## config.mk

```make
export PLATFORM = ihp-sg13g2
export DESIGN_NAME = spi_slave_sync
export DESIGN_NICKNAME = d
export VERILOG_FILES = /design/src/rtl/spi_slave_sync.sv
export SDC_FILE = /design/constraint.sdc
export NUM_CORES = 1
export LEC_CHECK = 0
export BUFFER_PORTS_ARGS = -buffer_cell sg13g2_buf_1
export CELL_PAD_IN_SITES_DETAIL_PLACEMENT = 1
export CELL_PAD_IN_SITES_GLOBAL_PLACEMENT = 2
export CORE_MARGIN = 18
export CORE_UTILIZATION = 42
export DETAILED_ROUTE_END_ITERATION = 8
export PLACE_DENSITY = 0.88
export SYNTH_ARGS = -nofsm -noshare
export SYNTH_HDL_FRONTEND = slang
export SYNTH_SLANG_ARGS = --single-unit
export TNS_END_PERCENT = 30
```

## constraint.sdc

```tcl
create_clock -name clk -period 2.85 [get_ports clk]
set_input_delay 0.1425 -clock clk [delete_from_list [all_inputs] [get_ports clk]]
set_output_delay 0.1425 -clock clk [all_outputs]
set_load 0.01 [all_outputs]
```

## src/rtl/spi_slave_sync.sv

```systemverilog
// spi_slave_sync: SPI slave running in the system clock domain.
// Synchronises the SPI pins, detects SCLK edges for any CPOL/CPHA mode and
// exchanges DATA_WIDTH-bit words (MSB first), back-to-back within a frame.
// Ports:
//   clk, rst            system clock, synchronous active-high reset
//   sclk, cs_n, mosi    asynchronous SPI pins from the master
//   miso, miso_oe       slave data out and its pad output enable
//   tx_data/valid/ready TX holding register handshake
//   rx_data/valid/ready received word handshake
//   rx_overrun          pulse: completed word dropped, previous one still pending
//   frame_err           pulse: cs_n released in the middle of a word
//   busy                a frame is being served
module spi_slave_sync #(
    parameter int unsigned DATA_WIDTH  = 8,
    parameter int unsigned CPOL        = 0,
    parameter int unsigned CPHA        = 0,
    parameter int unsigned SYNC_STAGES = 2
) (
    input  logic                  clk,
    input  logic                  rst,
    input  logic                  sclk,
    input  logic                  cs_n,
    input  logic                  mosi,
    output logic                  miso,
    output logic                  miso_oe,
    input  logic [DATA_WIDTH-1:0] tx_data,
    input  logic                  tx_valid,
    output logic                  tx_ready,
    output logic [DATA_WIDTH-1:0] rx_data,
    output logic                  rx_valid,
    input  logic                  rx_ready,
    output logic                  rx_overrun,
    output logic                  frame_err,
    output logic                  busy
);

    localparam int unsigned CNT_W = (DATA_WIDTH > 2) ? $clog2(DATA_WIDTH) : 1;
    localparam logic IDLE_LVL = 1'(CPOL);
    localparam logic [CNT_W-1:0] LAST_BIT = CNT_W'(DATA_WIDTH - 1);

    typedef enum logic [1:0] {WAIT_IDLE, IDLE, ACTIVE} state_t;

    state_t                  state;
    logic [SYNC_STAGES-1:0]  sclk_sync;
    logic [SYNC_STAGES-1:0]  cs_sync;
    logic [SYNC_STAGES-1:0]  mosi_sync;
    logic [SYNC_STAGES-1:0]  warm;
    logic                    sclk_prev;
    logic [CNT_W-1:0]        bit_cnt;
    logic                    word_done;
    logic [DATA_WIDTH-2:0]   rx_sr;
    logic [DATA_WIDTH-1:0]   tx_sr;
    logic [DATA_WIDTH-1:0]   tx_hold;

    logic                    sclk_s, cs_n_s, mosi_s, warm_c;
    logic                    leading_c, trailing_c, sample_c, shift_c;
    logic                    start_c, run_c, word_c, act_nxt_c;
    logic                    reload_c, take_c, load_c, shift_ok_c;
    logic [DATA_WIDTH-1:0]   rx_word_c;
    logic [DATA_WIDTH-1:0]   tx_sr_nxt_c;

    assign sclk_s = sclk_sync[SYNC_STAGES-1];
    assign cs_n_s = cs_sync[SYNC_STAGES-1];
    assign mosi_s = mosi_sync[SYNC_STAGES-1];
    // warm marks that the reset fill of the synchronisers has been flushed,
    // so cs_n_s reflects the pin and a frame open across reset stays ignored.
    assign warm_c = warm[SYNC_STAGES-1];

    // Pin synchronisers and previous-SCLK register for edge detection.
    always_ff @(posedge clk) begin
        if (rst) begin
            sclk_sync <= {SYNC_STAGES{IDLE_LVL}};
            cs_sync   <= '1;
            mosi_sync <= '0;
            warm      <= '0;
            sclk_prev <= IDLE_LVL;
        end else begin
            sclk_sync <= {sclk_sync[SYNC_STAGES-2:0], sclk};
            cs_sync   <= {cs_sync[SYNC_STAGES-2:0], cs_n};
            mosi_sync <= {mosi_sync[SYNC_STAGES-2:0], mosi};
            warm      <= {warm[SYNC_STAGES-2:0], 1'b1};
            sclk_prev <= sclk_s;
        end
    end

    // Edge classification, handshake qualifiers and next TX shift value.
    always_comb begin
        leading_c   = (sclk_prev == IDLE_LVL) && (sclk_s != IDLE_LVL);
        trailing_c  = (sclk_prev != IDLE_LVL) && (sclk_s == IDLE_LVL);
        sample_c    = (CPHA == 0) ? leading_c : trailing_c;
        shift_c     = (CPHA == 0) ? trailing_c : leading_c;
        start_c     = (state == IDLE) && !cs_n_s;
        run_c       = (state == ACTIVE) && !cs_n_s;
        act_nxt_c   = start_c || run_c;
        word_c      = run_c && sample_c && (bit_cnt == LAST_BIT);
        rx_word_c   = {rx_sr, mosi_s};
        // CPHA=1 presents the next MSB right at the word-complete sample edge;
        // CPHA=0 waits for the following shift edge.
        reload_c    = start_c ||
                      ((CPHA == 0) ? (run_c && shift_c && word_done) : word_c);
        // The first shift edge of a CPHA=1 word would skip the MSB.
        shift_ok_c  = run_c && shift_c &&
                      ((CPHA == 0) ? !word_done : (bit_cnt != '0));
        take_c      = reload_c && !tx_ready;
        load_c      = tx_valid && tx_ready;
        tx_sr_nxt_c = tx_sr;
        if (reload_c) begin
            tx_sr_nxt_c = tx_ready ? '0 : tx_hold;
        end else if (shift_ok_c) begin
            tx_sr_nxt_c = tx_sr << 1;
        end
    end

    // Frame FSM, bit counter, shift registers and both handshakes.
    always_ff @(posedge clk) begin
        if (rst) begin
            state      <= WAIT_IDLE;
            bit_cnt    <= '0;
            word_done  <= 1'b0;
            rx_sr      <= '0;
            tx_sr      <= '0;
            tx_hold    <= '0;
            tx_ready   <= 1'b1;
            rx_data    <= '0;
            rx_valid   <= 1'b0;
            rx_overrun <= 1'b0;
            frame_err  <= 1'b0;
            miso       <= 1'b0;
            miso_oe    <= 1'b0;
            busy       <= 1'b0;
        end else begin
            rx_overrun <= 1'b0;
            frame_err  <= 1'b0;
            tx_sr      <= tx_sr_nxt_c;
            miso       <= act_nxt_c & tx_sr_nxt_c[DATA_WIDTH-1];
            miso_oe    <= act_nxt_c;
            busy       <= act_nxt_c;

            // A new word takes priority over emptying: tx_ready stays low.
            if (load_c) begin
                tx_hold  <= tx_data;
                tx_ready <= 1'b0;
            end else if (take_c) begin
                tx_ready <= 1'b1;
            end

            case (state)
                WAIT_IDLE: begin
                    if (warm_c && cs_n_s) begin
                        state <= IDLE;
                    end
                end
                IDLE: begin
                    if (!cs_n_s) begin
                        state     <= ACTIVE;
                        bit_cnt   <= '0;
                        word_done <= 1'b0;
                    end
                end
                ACTIVE: begin
                    if (cs_n_s) begin
                        state     <= IDLE;
                        frame_err <= (bit_cnt != '0);
                        bit_cnt   <= '0;
                        word_done <= 1'b0;
                    end else if (sample_c) begin
                        rx_sr <= rx_word_c[DATA_WIDTH-2:0];
                        if (word_c) begin
                            bit_cnt   <= '0;
                            word_done <= 1'b1;
                        end else begin
                            bit_cnt <= bit_cnt + CNT_W'(1);
                        end
                    end else if (shift_c) begin
                        word_done <= 1'b0;
                    end
                end
                default: state <= WAIT_IDLE;
            endcase

            // Completed word lands unless an unread one is still held.
            if (word_c) begin
                if (!rx_valid || rx_ready) begin
                    rx_data  <= rx_word_c;
                    rx_valid <= 1'b1;
                end else begin
                    rx_overrun <= 1'b1;
                end
            end else if (rx_ready) begin
                rx_valid <= 1'b0;
            end
        end
    end

endmodule

```

==> summary.md, run 1 <==
| Metric | Value |
|---|---|
| Overflow after GRT | `0` |
| RSZ-0062 raised after global routing | `no` |
| Fin util | `0.509` |
| Global-route wire length before repair | `approximately 12000 um` |
| Yosys reg bits | `52` |
| Status | `finished, final reports clean` |
| Area of the die | `19200 um2` |
| Slowest-stage cell, CP | `dfrbpq_1` |
| # diodes | `0` |
| Final ANT Viol Nets | `0` |
| Hpwl dp | `5430 um` |
| Critical path peak fanout | `7` |
| Most frequent cells after synthesis | `dfrbpq_1, nand2_1, nor2b_1, a21oi_1, inv_1` |
| Post-Syn Area | `4420 um2` |
| Synth top area cells | `dfrbpq_1, nand2_1, nor2b_1` |
| Final period util | `0.458` |
| Largest area contributor in the synthesized netlist | `dfrbpq_1` |
| Post-DR wirelength/cell | `approximately 20 um` |
| Synthesis warning total | `1` |
| Clk_skew | `0.00703 ns` |
| Worst path bufs/invs | `1` |
| I/O pins | `30` |
| Final net count | `between 300 and 400` |
| Initial core utilization | `0.440` |
| Placed Area | `a little under 5000 um2` |
| Area share of the largest cell type after synthesis | `0.576` |
| Register area share after synthesis | `0.576` |
| Placed Cells | `330` |
| Die Y | `139 um` |
| Worst-Skew Late Latency | `0.23 ns` |
| Clk network pwr share | `0.207` |
| Vias | `1823` |
| Fmax achieved | `766 MHz` |
| Maxcap violations | `0` |
| CTS Buffer Depth | `2` |
| Total GRT Usage | `0.0528` |
| Sw Share | `0.147` |
| Tmin final | `1.31 ns` |
| Router iterations before antenna repair | `5` |
| Crit path max-delay family | `simple AND/OR/NAND/NOR gates` |
| Max-fanout violation count | `0` |
| Hold buffers post-CTS | `0` |
| RePlAce Congestion | `0.489` |
| Top-count cell post-synth | `dfrbpq_1` |
| Metal4 Track Usage GR | `0` |
| CTS root buf | `buf_4` |
| Count of final setup violators | `0` |
| CTS clock-pin slew for the worst setup and hold paths | `0.05 ns` |
| Resized cells post-CTS | `0` |
| Post-Layout Cell Count | `343` |
| Num rows | `26` |
| CTS Sinks | `52` |
| Filler cell count | `roughly 700` |
| Worst-path cell chain | `nand2b_2, buf_1, o21ai_1, nand2_1, a221oi_1` |
| Worst Max-Slew Pin Slew | `approximately 0.28 ns` |
| Final Hold Violating Endpoints | `0` |
| Final non-filler cell area | `5110 um2` |
| Vias in the first global route | `roughly 2000` |
| Critical path arrival | `1.38 ns` |
| Reg power frac | `0.754` |
| WS Path Type | `reg2reg` |
| Postcts setup bufs | `0` |
| Metal2 Use GR | `0.142` |
| GR peak layer | `Metal2` |
| CP max stage delay | `between 0.2 and 0.25 ns` |
| WP data required | `2.93 ns` |
| Initial antenna violation count | `0` |
| Iter 0 DRT Violations | `88` |
| Global-route track usage on Metal3 | `0.0779` |
| Core ar. | `10000 um2` |
| Average size of a mapped cell | `around 18 um2` |
| Vias per inst | `between 5 and 6` |
| Cell count after synthesis | `251` |
| Layout area overhead | `15.5%` |
| CTS H-Tree Depth | `3` |
| Max VDD drop | `approximately 4 mV` |
| Slew Limit Headroom | `0.888` |
| CTS tree | `built` |
| Layout cell share with drive strength beyond 1 | `0.0437` |
| Die width | `139 um` |
| Cell variety after synth | `28` |
| PortBufs | `29` |
| Final wirelength | `7020 um` |
| Critical path launch point type | `flip-flop` |
| Combinational power share | `0.039` |
| Cts bufs inserted | `9` |
| Largest net degree at the start of global routing | `9` |
| Prevailing post-synth register cell | `dfrbpq_1` |
| Tap cells | `0` |
| DRC errors left | `0` |
| Leakage | `291 nW` |
| Pins Over Slew Limit | `0` |
| Setup crit end kind | `flip-flop` |
| Power Density | `260 nW/um2` |
| P_sw | `~0.2 mW` |
| Int Power | `approximately 1.1 mW` |
| Hold Crit Class | `in2reg` |
| Setup TNS | `0 ns` |
-- routing by layer --
layer	vias to the layer above	wire, um
Metal4	0	13
Metal1	1022	-
Metal2	796	3970
Metal5	-	0
Metal3	5	3030
-- power by group through the flow --
stage                     clock network, mW  registers (mW)  logic, mW
after CTS                             0.294            1.00     0.0510
final                                 0.276            1.00     0.0513
after global placement                    0            1.02     0.0502
after global routing                  0.319            1.00     0.0592
after detailed placement                  0            1.02     0.0508
after floorplan                           0            1.01     0.0378
-- per-stage QoR --
step,total power [mW],worst slack (ns),hold WS (ns)
after floorplan,1.05,1.85,0.233
after global placement,1.07,1.58,0.249
after detailed placement,1.07,1.55,0.250
after CTS,1.35,1.55,0.0415
after global routing,1.38,1.42,0.0240
final,1.33,1.54,0.0559
-- state kept, by name, indices dropped and copies added, names as in the netlist --
signal      cells
rx_sr           7
frame_err       1
warm            2
busy            1
miso            1
word_done       1
bit_cnt         3
sclk_sync       2
rx_overrun      1
mosi_sync       2
tx_ready        1
rx_valid        1
cs_sync         2
tx_sr           8
tx_hold         8
sclk_prev       1
rx_data         8
state           2
-- cells in the final DEF, fill, tap and decap left out, types with 2 or more instances in the layout --
master / n
a21o_1: 2
a21oi_1: 23
a221oi_1: 8
a22oi_1: 2
and2_1: 2
buf_1: 43
buf_4: 9
dfrbpq_1: 52
inv_1: 18
mux2_1: 8
nand2_1: 37
nand2b_1: 4
nand2b_2: 2
nand3_1: 12
nor2_1: 4
nor2b_1: 27
nor2b_2: 2
nor3_1: 13
nor4_1: 7
o21ai_1: 6
or2_1: 4
or4_1: 2
tiehi: 52
-- logic make-up after synthesis --
logic type | share of synthesized area
AO/OA/AOI/OAI | 0.0964
buffers and inverters | 0.0505
multiplexers | 0.0328
other | 0.00164
flip-flops | 0.576
AND/OR/NAND/NOR | 0.243
-- worst paths after layout --
kind                 start      endpoint  slack (ns)  depth (start not counted)
setup / recovery  state[0]      tx_sr[1]        1.54                          5
hold / removal        mosi  mosi_sync[0]        0.06                          2
setup reg to reg  state[0]      tx_sr[1]        1.54                          5
hold reg to reg    warm[0]       warm[1]        0.26                          1
-- worst reg2reg max path, delay by kind of cell, from the launching register on --
kind / cells / stage delay [ns]
AO/OA/AOI/OAI: 2 / 0.36
buffers and inverters: 1 / 0.17
flip-flops: 1 / 0.24
AND/OR/NAND/NOR: 2 / 0.39
-- final cells by class --
cell class / count / area, um2 / share of cell area
timing repair buffer: 43 / 312 / 0.0611
inverter: 14 / 76.2 / 0.0149
multi-input combinational: 169 / 1650 / 0.322
sequential: 52 / 2550 / 0.498
clock inverter: 4 / 21.8 / 0.00426
tie: 52 / 377 / 0.0738
clock buffer: 9 / 131 / 0.0256
(Power assumes the default switching activity.)
==> run 2, diff against run 1 <==
CORE_UTILIZATION = 35   (was 42)
PLACE_DENSITY = 0.78   (was 0.88)
clock period = 1.1 ns   (was 2.85 ns; I/O delays follow)
==> run 2 against run 1 <==
Non-clock buffer count rose by 37; critical path type unchanged; sequential share of layout area fell by 4.1 points; critical path depth rose by 1; largest cell class unchanged; via count rose by 7.7%; worst hold slack got worse by 0.012 ns.
==> summary.md, run 2 (synthesis results as in run 1) <==
| Metric | Value |
|---|---|
| Metal3 WL | `3210 um (was 3030 um)` |
| Reg power frac | `0.740 (was 0.754)` |
| Global-route wire length before repair | `13100 um (was 11800 um)` |
| CTS Sinks | `52 (unchanged)` |
| Initial antenna violation count | `0 (unchanged)` |
| Final period util | `0.960 (was 0.458)` |
| Overflow after GRT | `0 (unchanged)` |
| Final ANT Viol Nets | `0 (unchanged)` |
| Layout area overhead | `26.2% (was 15.5%)` |
| RSZ-0062 raised after global routing | `yes (was no)` |
| Critical path launch point type | `flip-flop (unchanged)` |
| Setup TNS | `0 ns (unchanged)` |
| Critical path arrival | `1.13 ns (was 1.38 ns)` |
| CTS H-Tree Depth | `3 (unchanged)` |
| Hold Crit Class | `in2reg (unchanged)` |
| WP data required | `1.18 ns (was 2.93 ns)` |
| Core ar. | `12300 um2 (was 10000 um2)` |
| Largest net degree at the start of global routing | `9 (unchanged)` |
| FF-to-FF setup slack | `0.04 ns (was 1.54 ns)` |
| # diodes | `0 (unchanged)` |
| Post-DR wirelength/cell | `20.5 um (about the same)` |
| Leakage | `405 nW (was 291 nW)` |
| PortBufs | `29 (unchanged)` |
| Maxcap violations | `0 (unchanged)` |
| Vias | `1964 (was 1823)` |
| Max VDD drop | `9.61 mV (was 4.12 mV)` |
| DRC errors left | `0 (unchanged)` |
| GR peak layer | `Metal2 (unchanged)` |
| Critical path peak fanout | `6 (was 7)` |
| Final wirelength | `7800 um (was 7020 um)` |
| Fmax achieved | `947 MHz (was 766 MHz)` |
| CTS root buf | `buf_4 (unchanged)` |
| Initial core utilization | `0.361 (was 0.440)` |
| CTS tree | `built (unchanged)` |
| Min-delay src | `rx_ready (was mosi)` |
| CP max stage delay | `0.20 ns (was 0.24 ns)` |
| Worst-path cell chain | `buf_1, nand2b_2, o21ai_1, nand2_1, buf_4, a221oi_1 (was nand2b_2, buf_1, o21ai_1, nand2_1, a221oi_1)` |
| Worst r2r src | `state[0] (unchanged)` |
| Iter 0 DRT Violations | `77 (was 88)` |
| Slowest-stage cell, CP | `dfrbpq_2 (was dfrbpq_1)` |
| Metal4 Track Usage GR | `0 (unchanged)` |
| Power Density | `629 nW/um2 (was 260 nW/um2)` |
| Total GRT Usage | `0.0527 (was 0.0528)` |
| RePlAce Congestion | `0.467 (was 0.489)` |
| Area of the die | `22000 um2 (was 19200 um2)` |
| Pins Over Slew Limit | `0 (unchanged)` |
| Routed length on Metal2 | `4470 um (was 3970 um)` |
| Worst Max-Slew Pin Slew | `0.200 ns (was 0.282 ns)` |
| Num rows | `29 (was 26)` |
| Sw Share | `0.152 (was 0.147)` |
| Vias in the first global route | `2147 (was 1991)` |
| Most frequent cells in the layout | `buf_1, tiehi, dfrbpq_1, nand2_1, nor2b_1 (was dfrbpq_1, tiehi, buf_1, nand2_1, nor2b_1)` |
| Placed Area | `5140 um2 (was 4960 um2)` |
| CTS clock-pin slew for the worst setup and hold paths | `0.05 ns (about the same)` |
| Worst r2r dst | `tx_sr[1] (unchanged)` |
| DR WL Metal4 | `118 um (was 13 um)` |
| Cts bufs inserted | `9 (unchanged)` |
| Final Hold Violating Endpoints | `0 (unchanged)` |
| Final non-filler cell area | `5580 um2 (was 5110 um2)` |
| Largest regs | `rx_data: 8 flops, tx_hold: 8 flops, tx_sr: 8 flops (unchanged)` |
| Hpwl dp | `5910 um (was 5430 um)` |
| Clk network pwr share | `0.208 (was 0.207)` |
| Final net count | `393 (was 356)` |
| WS Path Type | `reg2reg (unchanged)` |
| Combinational power share | `0.052 (was 0.039)` |
| Fin util | `0.455 (was 0.509)` |
| WHS Path Cells | `3 (was 2)` |
| Worst r2r path cells | `6 (was 5)` |
| Max-fanout violation count | `0 (unchanged)` |
| Slew Limit Headroom | `0.920 (was 0.888)` |
| Layout cell share with drive strength beyond 1 | `0.0895 (was 0.0437)` |
| Status | `finished, final reports clean (unchanged)` |
| Tap cells | `0 (unchanged)` |
| Die width | `148 um (was 139 um)` |
| Int Power | `2.98 mW (was 1.13 mW)` |
| Global-route track usage on Metal3 | `0.0778 (was 0.0779)` |
| Crit path max-delay family | `compound AO/OA/AOI/OAI gates (was simple AND/OR/NAND/NOR gates)` |
| Power, Total | `3.51 mW (was 1.33 mW)` |
| Setup crit end kind | `flip-flop (unchanged)` |
| Clk_skew | `0.00598 ns (was 0.00703 ns)` |
| Tmin final | `1.06 ns (was 1.31 ns)` |
| I/O pins | `30 (unchanged)` |
| Die Y | `148 um (was 139 um)` |
| P_sw | `0.532 mW (was 0.195 mW)` |
| Vias per inst | `5.17 (was 5.31)` |
| Worst-Skew Late Latency | `0.24 ns (was 0.23 ns)` |
| Metal2 Use GR | `0.140 (was 0.142)` |
| Hold Crit Endpoint | `rx_overrun (was mosi_sync[0])` |
| Router iterations before antenna repair | `4 (was 5)` |
| Commonest non-fill, non-tap cell in the layout | `buf_1` |
| Count of final setup violators | `0 (unchanged)` |
| Worst path bufs/invs | `2 (was 1)` |
| CTS Buffer Depth | `2 (unchanged)` |
## run 2: cell count changes in the layout (fill, tap and decap cells not counted), moves of 3 or more
cell	before	now
buf_1	43	57
buf_2	0	8
buf_8	0	3
dfrbpq_1	52	48
dfrbpq_2	0	4
dlygate4sd3_1	0	11
## run 2: power groups by stage
stage	Clock, mW	Combinational, mW	Sequential, mW
after global placement	0	0.145	2.63
after global routing	0.837	0.207	2.60
final	0.730	0.181	2.60
after CTS	0.770	0.174	2.60
after detailed placement	0	0.147	2.63
after floorplan	0	0.0980	2.63
## run 2: per-layer routing
| layer | share of wire | up-vias |
|---|---|---|
| Metal5 | 0 | - |
| Metal4 | 0.015 | 0 |
| Metal3 | 0.41 | 17 |
| Metal2 | 0.57 | 849 |
| Metal1 | - | 1098 |
## run 2: through the flow
step / hold WS (ns) / instances / setup WS, ns
4_1_cts: 0.0409 / 374 / 0.0187
3_5_place_dp: 0.207 / 347 / -0.0516
5_1_grt: 0.0496 / 380 / -0.109
2_1_floorplan: 0.145 / 302 / 0.102
6_report: 0.0436 / 380 / 0.0445
3_3_place_gp: 0.204 / 347 / 0.0625
## run 2: worst min-delay path: stages
cell and delay [ns]:
buf_1 0.05, nand2b_1 0.09, nor3_1 0.05
## run 2: final cells by class
type	count	area (um2)
fill	860	6680
sequential	52	2550
multi-input combinational	169	1670
timing repair buffer	80	751
tie	52	377
clock buffer	9	131
inverter	14	76.2
clock inverter	4	21.8
## run 2: worst max path at each step
stage	start	endpoint	slack, ns	depth (start not counted)
4_1_cts	sclk_sync[1]	tx_sr[1]	0.02	5
6_report	state[0]	tx_sr[1]	0.04	6
5_1_grt	state[0]	tx_sr[5]	-0.11	6
3_3_place_gp	state[0]	tx_sr[6]	0.06	5
3_5_place_dp	state[0]	tx_sr[1]	-0.05	5
2_1_floorplan	state[0]	rx_data[0]	0.10	5
## run 2: timing repair
action | 4_1_cts | 5_1_grt
resized for setup | 2 | 8
pin swaps | 1 | 11
setup buffers | 3 | 6
hold buffers | 11 | 0
setup endpoints to repair | 3 | 12
hold endpoints to repair | 11 | 0
